[src/rtl/instr_sequencer.sv]
`default_nettype none
// ============================================================================
//  Module   : instr_sequencer
//  Purpose  : Latches an instruction on run and walks the 4-bit step codes
//             consumed by the control decoder, then signals completion.
//             Optional macro SEQ_SINGLE_STEP_EN adds a 'step' gating input.
//  Revision : 1.0  initial release
// ============================================================================
module instr_sequencer #(
    parameter int DATA_W = 16,
    parameter int CNT_W  = 8
) (
    input  logic              clock,
    input  logic              resetn,
    input  logic              run,
`ifdef SEQ_SINGLE_STEP_EN
    input  logic              step,
`endif
    input  logic [DATA_W-1:0] din,
    output logic [3:0]        state,
    output logic [DATA_W-1:0] ir,
    output logic              busy,
    output logic              done,
    output logic              illegal,
    output logic [CNT_W-1:0]  instr_count
);

    typedef enum logic [3:0] {
        S_IDLE   = 4'd0,
        S_FETCH  = 4'd1,
        S_LOAD   = 4'd2,
        S_MOVE   = 4'd3,
        S_LDPC   = 4'd4,
        S_BRANCH = 4'd5,
        S_SUB0   = 4'd6,
        S_SUB1   = 4'd7,
        S_SUB2   = 4'd8,
        S_ADD0   = 4'd9,
        S_ADD1   = 4'd10,
        S_ADD2   = 4'd11,
        S_XOR0   = 4'd12,
        S_XOR1   = 4'd13,
        S_XOR2   = 4'd14
    } state_t;

    state_t              r_state;
    state_t              w_next_state;
    logic [DATA_W-1:0]   r_ir;
    logic                r_busy;
    logic                r_done;
    logic                r_illegal;
    logic [CNT_W-1:0]    r_count;
    logic                w_advance;
    logic                w_illegal_op;
    logic                w_accept;
    logic                w_finish;
    logic                w_retire;
    logic [3:0]          w_opcode;

`ifdef SEQ_SINGLE_STEP_EN
    assign w_advance = step;
`else
    assign w_advance = 1'b1;
`endif

    assign w_opcode = r_ir[DATA_W-1 -: 4];

    always_comb begin
        w_next_state = r_state;
        w_illegal_op = 1'b0;
        case (r_state)
            S_IDLE: begin
                if (run) w_next_state = S_FETCH;
            end
            S_FETCH: begin
                if (w_advance) begin
                    case (w_opcode)
                        4'd0:    w_next_state = S_LOAD;
                        4'd1:    w_next_state = S_MOVE;
                        4'd2:    w_next_state = S_LDPC;
                        4'd3:    w_next_state = S_BRANCH;
                        4'd4:    w_next_state = S_SUB0;
                        4'd5:    w_next_state = S_ADD0;
                        4'd6:    w_next_state = S_XOR0;
                        default: begin
                            w_next_state = S_IDLE;
                            w_illegal_op = 1'b1;
                        end
                    endcase
                end
            end
            S_SUB0: if (w_advance) w_next_state = S_SUB1;
            S_SUB1: if (w_advance) w_next_state = S_SUB2;
            S_ADD0: if (w_advance) w_next_state = S_ADD1;
            S_ADD1: if (w_advance) w_next_state = S_ADD2;
            S_XOR0: if (w_advance) w_next_state = S_XOR1;
            S_XOR1: if (w_advance) w_next_state = S_XOR2;
            S_LOAD, S_MOVE, S_LDPC, S_BRANCH, S_SUB2, S_ADD2, S_XOR2: begin
                if (w_advance) w_next_state = S_IDLE;
            end
            default: w_next_state = S_IDLE;
        endcase
    end

    assign w_accept = (r_state == S_IDLE) && run;
    // Any non-IDLE state falling back to IDLE ends an instruction, legal or not.
    assign w_finish = (r_state != S_IDLE) && (w_next_state == S_IDLE);
    assign w_retire = w_finish && !w_illegal_op;

    always_ff @(posedge clock or negedge resetn) begin
        if (!resetn) begin
            r_state   <= S_IDLE;
            r_ir      <= '0;
            r_busy    <= 1'b0;
            r_done    <= 1'b0;
            r_illegal <= 1'b0;
            r_count   <= '0;
        end else begin
            r_state <= w_next_state;
            r_busy  <= (w_next_state != S_IDLE);
            r_done  <= w_finish;
            if (w_accept) begin
                r_ir      <= din;
                r_illegal <= 1'b0;
            end else if (w_illegal_op) begin
                r_illegal <= 1'b1;
            end
            if (w_retire) r_count <= r_count + 1'b1;
        end
    end

    assign state       = r_state;
    assign ir          = r_ir;
    assign busy        = r_busy;
    assign done        = r_done;
    assign illegal     = r_illegal;
    assign instr_count = r_count;

endmodule
`default_nettype wire

[config.mk]
export PLATFORM = asap7
export DESIGN_NAME = instr_sequencer
export DESIGN_NICKNAME = d
export VERILOG_FILES = /design/src/rtl/instr_sequencer.sv
export SDC_FILE = /design/constraint.sdc
export NUM_CORES = 1
export LEC_CHECK = 0
export ABC_CLOCK_PERIOD_IN_PS = 210
export BUFFER_PORTS_ARGS = -buffer_cell BUFx2_ASAP7_75t_R
export CAP_MARGIN = 20
export CORE_ASPECT_RATIO = 0.8
export CORE_UTILIZATION = 45
export CORNER = BC
export CTS_BUF_LIST = BUFx4_ASAP7_75t_R BUFx8_ASAP7_75t_R
export DETAILED_ROUTE_END_ITERATION = 7
export HOLD_SLACK_MARGIN = 8.0
export PLACE_DENSITY = 0.73
export SYNTH_ARGS = -nofsm -noshare
export SYNTH_HDL_FRONTEND = slang
export SYNTH_SLANG_ARGS = --single-unit
[constraint.sdc]
# times in ps, capacitances in fF
create_clock -name clock -period 210 [get_ports clock]
set_clock_uncertainty 20 [all_clocks]
set_input_delay 0 -clock clock [delete_from_list [all_inputs] [get_ports clock]]
set_output_delay 0 -clock clock [all_outputs]
set_load 2 [all_outputs]
Word-level counts from Yosys, hierarchy flattened
Cells that the tools add are included.
{ "word_totals": {"register_bits": 31, "input_bits": 19, "output_inout_bits": 31, "wordCells": 38} }
{ "op_classes": {"add_sub_neg": 1, "n_eq_ne": 13, "n_mux": 7, "n_reduce_logical": 11} }
{ "ops": {"columns": ["operator", "n"], "rows": [
  ["$pmux 4 s8", 1],
  ["$pmux 4 s7", 1],
  ["$eq 4x3->1 const B", 5],
  ["$eq 4x4->1 const B", 4],
  ["$logic_not 4->1", 3],
  ["$add 8x1->8 const B", 1],
  ["$eq 4x1->1 const B", 2],
  ["$eq 4x2->1 const B", 2],
  ["$reduce_bool 4->1", 2],
  ["$reduce_or 7->1", 1],
  ["$mux 1", 4],
  ["$mux 4", 1],
  ["$logic_and 1x1->1", 3],
  ["$reduce_bool 2->1", 1],
  ["$logic_not 1->1", 1]
]} }

Depth between registers and ports, before layout
Gate-level depths: netlist of the first run.
{ "logic_depth": {"depth_word": 6, "mapped_depth": 7, "ltp_nobuf": 5} }

Worst setup path before layout of the first run
No wires, ideal clock.
{ "synth_path": {"path_kind": "register -> register", "start": "reg r_state[0], in the netlist state[0]", "end": "reg r_count[4], in the netlist instr_count[4]", "setup_ps": 15.3, "arrival_time_ps": 174.6, "required_time_ps": 174.7, "slack_ps": 0.1, "stages_incl_launch_ff": 7, "n_path_buf": 1, "synth_period_minus_slack_ps": 209.9, "path_cell_list": "DFFASRHQNx1 -> NAND2x2 -> OR3x1 -> OA211x2 -> BUFx6f -> OR5x1 -> XNOR2x1"} }
{ "synth_via": {"elab_chain_cells": 5, "elab_cells_between_ends": 16, "cone_classes": "eq/ne (7); mux (3); reduce/logical (6)"} }
{ "synth_lines": {"columns": ["item", "line", "rtl"], "rows": [
  ["from (decl)", "46", "state_t r_state;"],
  ["from (signal assigned)", "119", "r_state <= w_next_state;"],
  ["$eq 4x1->1, or another cell as far along", "71", "case (r_state)"],
  ["$pmux 4 s8", "71", null],
  ["$logic_not 4->1", "107", "assign w_finish = (r_state != S_IDLE) && (w_next_state == S_IDLE);"],
  ["$logic_and 1x1->1", "107", null],
  ["$logic_and 1x1->1 (*)", "108", "assign w_retire = w_finish && !w_illegal_op;"],
  ["to (signal assigned)", "128", "if (w_retire) r_count <= r_count + 1'b1;"],
  ["to (decl)", "52", "logic [CNT_W-1:0] r_count;"]
]} }
Every way passes the cells marked *; elsewhere a longest branch is shown, timed or not.
A chain may end at the register's enable or synchronous reset.

Worst setup path after layout of the first run
{ "layout_path": {"start": "reg r_state[2], in the netlist state[2]", "end": "reg r_ir[9], in the netlist ir[9]"} }
{ "layout_via": {"elab_chain_cells": 2} }
{ "layout_lines": {"columns": ["item", "line", "rtl"], "rows": [
  ["$logic_not 4->1", "105", "assign w_accept = (r_state == S_IDLE) && run;"],
  ["$logic_and 1x1->1", "105", null],
  ["to (signal assigned)", "123", "r_ir <= din;"],
  ["to (decl)", "48", "logic [DATA_W-1:0] r_ir;"]
]} }
Every way passes these cells.

==> impl_metrics.toml, run 1 <==
[outcome]
status = "complete, no violations"

[routing]
via_per_inst = 5.70
drtIter0Drc = 43
first_pass_iters = 3
wl_m2_um = 187
wl_um = 593
final_antenna_net_count = 0
drc = 0
route.vias.total = 2171
wl_m4_um = 66
wl_m3_um = 307
route.detailed.wl_per_inst_um = 1.56

[sta]
slew_violations = 0
timing.fmax_mhz = 4830
hold_ws_ps = 7.56
fin_tns_setup_ps = 0
finalSetupViolations = 0
rsz0062_at_grt = "no"
tightestPinTransition_ps = 107
fin_crit_sh_pct = 98.6
report.final.hold_viol_count = 0
timing.final.crit_period_ps = 207
slew_headroom_pct = 66.5

[clock_tree]
h-tree-depth = 2
clk_latency_ps = 40
clock_sinks = 31
cts.reportedPaths.clkPinSlew_ps = 16
clock_path_buffers = 2
cts_made_buffers = 5
cts_root_buffer = "BUFx4"
cts_tree = "done"

[synthesis]
synthAdderAreaFrac_pct = 0
synthSimpleGateAreaFrac_pct = 19.1
ys_ff_latch = 31
synth_top_cell_by_area = "DFFASRHQNx1"
yosysSeqAreaShare_pct = 49.9
ys_types = 29
netlist_area_sq_um = 23.5
synthCells = 160
yosysWarnings = 1
synth_ff_type = "DFFASRHQNx1"
synth_comb_area_leader = "simple AND/OR/NAND/NOR gates"
yosysMostFrequentCell = "DFFASRHQNx1"
synthXorXnorAreaFrac_pct = 6.38
synthArstFlopShare_pct = 100
synth_compound_area_share_pct = 13.7
synth_common_cells = "31 x DFFASRHQNx1, 30 x INVx1, 16 x AND3x1"
synthTopCellsByArea = "DFFASRHQNx1 50%, AND3x1 5.9%, AO21x1 5.6%, INVx1 5.6%, AO211x2 3.0%"
syn_avg_cell_area_sq_um = 0.147
synth_top_area_share_pct = 49.9

[floorplanning]
core_sq_um = 50.0
io_pins = 50
die_area_sq_um = 85.4
die_w_um = 10.1
die_h_um = 8.47
num_rows = 23
start_util_pct = 47.1

[final_layout]
final_cells = 381
multi_input_area_sq_um = 9.26
regArea_sq_um = 11.8
fillers = 231
nNetsFinal = 353
area_delta_synth_final_pct = 58.0
num_antenna_cells = 0
drive_gt1_share_pct = 54.3

[run]
maxCapViolCount = 0

[worst_setup_path]
cp.arrival_ps = 215
slowest_stage = "DFFASRHQNx1"
end_kind = "flip-flop"
crit_path_max_fanout = 5
path_class = "reg2reg"
max_stage_delay_ps = 59
cp_common_cell = "BUFx2"
timing.critical_path.cells = "AND4x1 -> BUFx3 -> AND3x1 -> BUFx2 -> AO21x1 -> BUFx2"
r2r-start = "state[2]"
r2r-end = "ir[9]"
start_kind = "flip-flop"
r2r_setup_slack_ps = 3
cp.required_ps = 218
reg2reg_depth = 6

[placement]
dp_cells = 284
dp_hpwl_um = 337
portBuffers = 49
routabilityCongestion = 0.542

[grt]
first_global_vias = 2119
grt_max_degree = 32
grt_usage_pct = 9.08
overflow = 0
grt_pass1_wl_um = 961

[power_and_ir_drop]
vdd_drop_max_mv = 16.5
leakage_nw = 19.3
p_per_area_nw_per_um2 = 40900

[worst_hold_path]
hold_class = "in2async"
## worst max-delay path: cells and delay by family (launching register included)
family,cells,cell delay (ps)
compound gates,1,11
buf+inv,3,46
flops,1,59
simple gates,2,56
## routing by layer
layer / up-vias / share of wire, % / track usage, %
M1: 830 / - / -
M2: 1166 / 32 / 16.6
M3: 136 / 52 / 19.6
M4: 39 / 11 / 4.47
M5: 0 / 5.1 / 3.69
M6: 0 / 0 / 0
M7: - / 0 / 0
## repair_timing
action | 4_1_cts | 5_1_grt
setup buffers | 0 | 4
resized for setup | 0 | 1
hold buffers | 85 | 0
endpoints found under the hold margin | 49 | 0
endpoints found under the setup margin | 0 | 3
## cells in the final DEF (no fill, tap or decap)
cell type,count
AND2x2,3
AND3x1,15
AND3x2,1
AND4x1,5
AO211x2,3
AO21x1,15
AO32x1,1
AOI21x1,1
BUFx2,134
BUFx3,11
BUFx4,5
BUFx6f,2
BUFx8,2
DFFASRHQNx1,31
INVx1,30
INVx2,1
INVx4,1
INVx8,1
NAND2x1,2
NAND2x2,1
NOR2x1,3
NOR3x1,1
OA211x2,3
OA21x2,4
OAI21x1,2
OR2x2,5
OR3x1,7
OR4x1,3
OR5x1,2
TIEHIx1,31
XNOR2x1,4
XNOR2x2,3
XOR2x2,2
## worst max-delay path by stage
stage	endpoint	cells after the start	from
2_1_floorplan	instr_count[4]	6	state[0]
3_3_place_gp	instr_count[4]	5	state[2]
3_5_place_dp	instr_count[4]	5	state[2]
4_1_cts	instr_count[4]	5	state[2]
5_1_grt	ir[9]	6	state[2]
6_report	ir[9]	6	state[2]
## flip-flops by register name, indices dropped and copies added (netlist names)
| name | cells |
|---|---|
| state | 4 |
| illegal | 1 |
| busy | 1 |
| instr_count | 8 |
| done | 1 |
| ir | 16 |
## area by class of cell
class                   count  share of cell area, %
clock buffers               7                   2.31
clock inverters             1                  0.235
inverters                  32                   4.08
multi-input cells          86                   24.9
flip-flops and latches     31                   31.6
well taps                  46                   3.61
tie cells                  31                   3.65
repair buffers            147                   29.6
## through the flow
| step | area [sq um] | power, mW | setup slack, ps | util [%] |
|---|---|---|---|---|
| after floorplan | 24.9 | 1.05 | 0.104 | - |
| after global placement | 29.7 | 1.21 | 5.84 | 59.4 |
| after detailed placement | 29.7 | 1.22 | 4.08 | 59.4 |
| after CTS | 36.8 | 1.48 | 2.20 | 73.7 |
| after global routing | 37.2 | 1.57 | 0.236 | 74.4 |
| final | 37.2 | 1.52 | 2.98 | 74.4 |
## where the power goes
part | leakage [nW] | switching, mW | internal, mW
clock | 0.750 | 0.0815 | 0.102
combinational | 15.0 | 0.418 | 0.482
sequential | 3.49 | 0.0827 | 0.355
## logic make-up (layout without fill, tap and decap cells)
family                 after synthesis  after routing
AO/OA/AOI/OAI                       29             29
XOR/XNOR                             9              9
AND/OR/NAND/NOR                     48             48
other                                1             31
buffers and inverters               42            187
flip-flops                          31             31
No activity file was read; power rests on OpenSTA's default activity.
==> run 2, diff against run 1 <==
ABC_AREA = 1   (was default)
==> run 2 against run 1 <==
Compared with the run above:
- worst setup slack better by 2.6 ps
- die area up 6.6%
- clock-buffer cell count shrank 1
- critical path type unchanged
- worst hold slack better by 0.35 ps
- core utilization down 2.4 points
- sequential cell count unchanged
- global-route usage is 0.76 points lower
==> impl_metrics.toml, run 2 <==
[routing]
via_per_inst = 5.46
drc = 0
drtIter0Drc = 44
first_pass_iters = 4
wl_um = 600
final_antenna_net_count = 0
route.detailed.wl_per_inst_um = 1.48
route.vias.total = 2213

[worst_setup_path]
timing.critical_path.cells = "BUFx3 -> NAND2x2 -> NOR2x2 -> BUFx3 -> AND3x1 -> BUFx2 -> AO21x1"
crit_family = "buffers and inverters"
cp.arrival_ps = 212
start_kind = "flip-flop"
crit_start = "state[1]"
r2r_setup_slack_ps = 6
r2r-end = "ir[13]"
cp.required_ps = 218
reg2reg_depth = 7
path_class = "reg2reg"
path_buf_inv = 3
r2r-start = "state[1]"
end_kind = "flip-flop"
path_depth = 7
cp-endpoint = "ir[13]"
cp_common_cell = "BUFx3"
slowest_stage = "DFFASRHQNx1"
crit_path_max_fanout = 17
max_stage_delay_ps = 45

[sta]
timing.fmax_mhz = 4890
hold_ws_ps = 7.92
timing.final.crit_period_ps = 204
report.final.hold_viol_count = 0
fin_crit_sh_pct = 97.4
tightestPinTransition_ps = 105
slew_violations = 0
setup_ws_ps = 5.55
finalSetupViolations = 0
rsz0062_at_grt = "no"
fin_tns_setup_ps = 0
slew_headroom_pct = 67.3

[floorplanning]
die_area_sq_um = 91.1
io_pins = 50
core_sq_um = 54.2
die_h_um = 8.74
die_w_um = 10.4
num_rows = 24
start_util_pct = 47.1

[clock_tree]
cts_made_buffers = 5
h-tree-depth = 2
cts_root_buffer = "BUFx4"
clock_sinks = 31
clock_path_buffers = 2
clk_latency_ps = 41
cts.reportedPaths.clkPinSlew_ps = 15
cts_tree = "done"

[synthesis]
synth_ff_type = "DFFASRHQNx1"
yosysWarnings = 1
synth_top_cell_by_area = "DFFASRHQNx1"
synthTopCellsByArea = "DFFASRHQNx1 46%, AO21x1 6.5%, AND3x1 5.8%, INVx1 5.5%, NOR2x1 4.8%"
syn_avg_cell_area_sq_um = 0.140
ys_ff_latch = 31
synth_top_area_share_pct = 46.0
synth_common_cells = "32 x INVx1, 31 x DFFASRHQNx1, 19 x AO21x1"
yosysSeqAreaShare_pct = 46.0
yosysMostFrequentCell = "INVx1"
synthCells = 182
ys_types = 26
synthArstFlopShare_pct = 100
netlist_area_sq_um = 25.6

[power_and_ir_drop]
vdd_drop_max_mv = 7.71
leakage_nw = 20.3
power_mw = 1.52
p_per_area_nw_per_um2 = 38800

[grt]
grt_max_degree = 32
first_global_vias = 2185
overflow = 0
grt_pass1_wl_um = 970
grt_usage_pct = 8.33

[final_layout]
multi_input_area_sq_um = 11.4
final_cells = 405
regArea_sq_um = 11.8
utilization_pct = 72.0
layout_common_cells = "135 x BUFx2, 32 x INVx1, 31 x DFFASRHQNx1, 31 x TIEHIx1, 19 x AO21x1"
nNetsFinal = 375
finish.instance_area_sq_um = 39.1
largest_reg_flops = 16
drive_gt1_share_pct = 51.3
area_delta_synth_final_pct = 52.9
final_common_cell = "BUFx2"
fillers = 240
num_antenna_cells = 0

[outcome]
status = "complete, no violations"

[worst_hold_path]
hold_class = "in2async"

[placement]
dp_hpwl_um = 360
placed_area_sq_um = 31.8
routabilityCongestion = 0.519
place_worst_setup_slack_ps = 2.29
portBuffers = 49
dp_cells = 309

[run]
maxCapViolCount = 0
==> run 2: what timing repair did <==
| action | 4_1_cts | 5_1_grt |
|---|---|---|
| hold buffers | 86 | 0 |
| setup buffers | 2 | 0 |
| resized for setup | 0 | 0 |
| hold endpoints to repair | 51 | 0 |
| endpoints found under the setup margin | 1 | 0 |
==> run 2: cell families (layout without fill, tap and decap cells) <==
kind of cell,Yosys count,count (layout),synth area share (%)
other cells,1,31,0.171
xor+xnor,7,7,4.56
flops,31,31,46.0
buf+inv,44,189,9.41
simple gates,69,69,28.5
compound gates,30,30,11.4
==> run 2: layout make-up <==
class	count	area share (%)
sequential	31	30.1
multi-input combinational	106	29.1
timing repair buffer	143	27.0
inverter	38	4.74
tap	48	3.58
tie	31	3.47
clock buffer	6	1.75
clock inverter	2	0.336
==> run 2: report_power, final <==
| group | leakage [nW] | switching [mW] | internal [mW] |
|---|---|---|---|
| logic | 16.2 | 0.511 | 0.426 |
| registers | 3.48 | 0.0646 | 0.354 |
| clock network | 0.614 | 0.0791 | 0.0821 |
| total | 20.3 | 0.654 | 0.862 |
==> run 2: worst register-to-register path, delay by kind of cell (launching register included) <==
family | cells | stage delay (ps)
buffers and inverters | 3 | 67
DFF | 1 | 45
and+or+nand+nor | 3 | 49
AOI/OAI and AO/OA | 1 | 11
==> run 2: routing by layer <==
metal  global-route usage, %  share of wire [%]  routed length [um]  vias up
M7                         0                  0                   0        -
M4                      3.70                 11                  68       31
M3                      19.0                 55                 328      156
M6                         0                  0                   0        0
M1                         -                  -                   -      863
M5                      2.38                3.7                  22        0
M2                      15.2                 30                 180     1163
==> run 2: worst min path at each step <==
stage                     end  slack (ps)
6_report       instr_count[7]           8
5_1_grt                 ir[1]          12
4_1_cts                 ir[1]           8
3_5_place_dp   instr_count[6]        -0.7
3_3_place_gp   instr_count[7]          -1
2_1_floorplan            busy         -37
==> run 3, diff against run 2 <==
CTS_BUF_LIST = default   (was BUFx4_ASAP7_75t_R BUFx8_ASAP7_75t_R)
==> run 3 against run 2 <==
Compared with the run above:
- die area unchanged
- wire length decreased by 4.8%
- fmax about the same
- sequential cell count unchanged
- cell count decreased by 3.7%
- total power decreased by 0.42%
- sequential power about the same
- core utilization decreased by 1.9 points
- sequential share of layout area increased by 0.82 points
- clock-buffer cell count increased by 1
- register-to-register slack about the same
==> impl_metrics.toml, run 3 (same netlist as run 2, synthesis figures left out) <==
[grt]
grt_usage_pct = 8.13
grt_pass1_wl_um = 943
overflow = 0
grt_max_degree = 32
first_global_vias = 2158

[clock_tree]
clock_path_buffers = 2
h-tree-depth = 2
cts.reportedPaths.clkPinSlew_ps = 23
cts_tree = "done"
clock_sinks = 31
cts_root_buffer = "BUFx2"
cts_made_buffers = 5
clk_latency_ps = 37

[final_layout]
layout_common_cells = "125 x BUFx2, 32 x INVx1, 31 x DFFASRHQNx1, 31 x TIEHIx1, 19 x AO21x1"
area_delta_synth_final_pct = 48.8
num_antenna_cells = 0
nNetsFinal = 360
fillers = 255
final_common_cell = "BUFx2"
drive_gt1_share_pct = 49.1
largest_reg_flops = 16

[placement]
place_worst_setup_slack_ps = 2.29
portBuffers = 49
routabilityCongestion = 0.519
dp_hpwl_um = 360

[worst_setup_path]
crit_start = "state[1]"
start_kind = "flip-flop"
r2r-start = "state[1]"
cp.arrival_ps = 208
path_buf_inv = 3
path_class = "reg2reg"
r2r_setup_slack_ps = 6
cp.required_ps = 213
path_depth = 8
timing.critical_path.cells = "BUFx4f -> INVx4 -> NOR2x1 -> NAND2x2 -> INVx1 -> AOI21x1 -> NAND2x1 -> OR2x2"
slowest_stage = "DFFASRHQNx1"
crit_family = "simple AND/OR/NAND/NOR gates"
crit_path_max_fanout = 8
reg2reg_depth = 8
r2r-end = "busy"
end_kind = "flip-flop"
cp-endpoint = "busy"
max_stage_delay_ps = 49

[power_and_ir_drop]
intPower_mw = 0.862
leakage_nw = 19.7
p_per_area_nw_per_um2 = 39700
seq_power_share_pct = 27.6
p_sw_mw = 0.648
switching_share_pct = 42.9
clkPwrFrac_pct = 11.0
power_mw = 1.51
vdd_drop_max_mv = 8.18
p_comb_share_pct = 61.4

[sta]
slew_violations = 0
fin_tns_setup_ps = 0
tightestPinTransition_ps = 107
timing.final.crit_period_ps = 204
timing.fmax_mhz = 4890
finalSetupViolations = 0
rsz0062_at_grt = "no"
report.final.hold_viol_count = 0
hold_ws_ps = 10.5
fin_crit_sh_pct = 97.3
slew_headroom_pct = 66.6
setup_ws_ps = 5.71

[routing]
wl_m4_um = 59
top_layer = "M5"
drc = 0
wl_m3_um = 306
first_pass_iters = 3
final_antenna_net_count = 0
drtIter0Drc = 28
route.vias.total = 2097
wl_m2_um = 178
via_per_inst = 5.38
route.detailed.wl_per_inst_um = 1.46
wl_um = 571

[floorplanning]
start_util_pct = 47.1
die_area_sq_um = 91.1
num_rows = 24
die_h_um = 8.74
io_pins = 50
die_w_um = 10.4
core_sq_um = 54.2

[worst_hold_path]
hold_class = "in2reg"
min_from = "din[11]"

[run]
maxCapViolCount = 0

[outcome]
status = "complete, no violations"
## run 3: worst min-delay path by stage
stage | depth (start not counted) | slack (ps) | to
final | 7 | 10 | ir[11]
after global routing | 7 | 9 | ir[5]
after floorplan | 0 | -37 | busy
after global placement | 1 | -1 | instr_count[7]
after CTS | 7 | 8 | ir[7]
after detailed placement | 1 | -0.7 | instr_count[6]
## run 3: area by class of cell
class	count	area, sq um	area share [%]
clock buffer	7	0.773	2.03
multi-input combinational	106	11.4	29.9
clock inverter	1	0.0729	0.192
inverter	38	1.85	4.87
tap	48	1.40	3.68
tie	31	1.36	3.56
sequential	31	11.8	30.9
timing repair buffer	128	9.48	24.9
## run 3: worst reg2reg max path, delay by kind of cell, from the launching register on
kind | cells | stage delay [ps]
AND/OR/NAND/NOR | 4 | 61
buffers and inverters | 3 | 49
AO/OA/AOI/OAI | 1 | 12
flip-flops | 1 | 49
## run 3: repair_timing
item,CTS,global route
hold buffers,71,0
setup buffers,2,0
gates resized for setup,0,1
endpoints found under the hold margin,50,0
setup endpoints to repair,1,2
## run 3: metal layers
metal	vias up	track usage [%]
M1	833	-
M7	-	0
M3	118	17.8
M5	0	2.94
M2	1115	15.2
M4	31	3.61
M6	0	0
## run 3: power by group through the flow
stage | registers (mW) | logic [mW] | clock network, mW
after CTS | 0.416 | 0.923 | 0.167
final | 0.416 | 0.927 | 0.166
after global routing | 0.422 | 0.965 | 0.174
after global placement | 0.429 | 0.844 | 0
after detailed placement | 0.431 | 0.850 | 0
after floorplan | 0.435 | 0.657 | 0
## run 3: stage by stage
step | instances | instance area, sq um | util, %
6_report | 390 | 38.0 | 70.1
5_1_grt | 390 | 38.0 | 70.1
4_1_cts | 390 | 38.0 | 70.1
3_5_place_dp | 309 | 31.8 | 58.7
3_3_place_gp | 309 | 31.8 | 58.7
2_1_floorplan | 212 | 26.9 | -
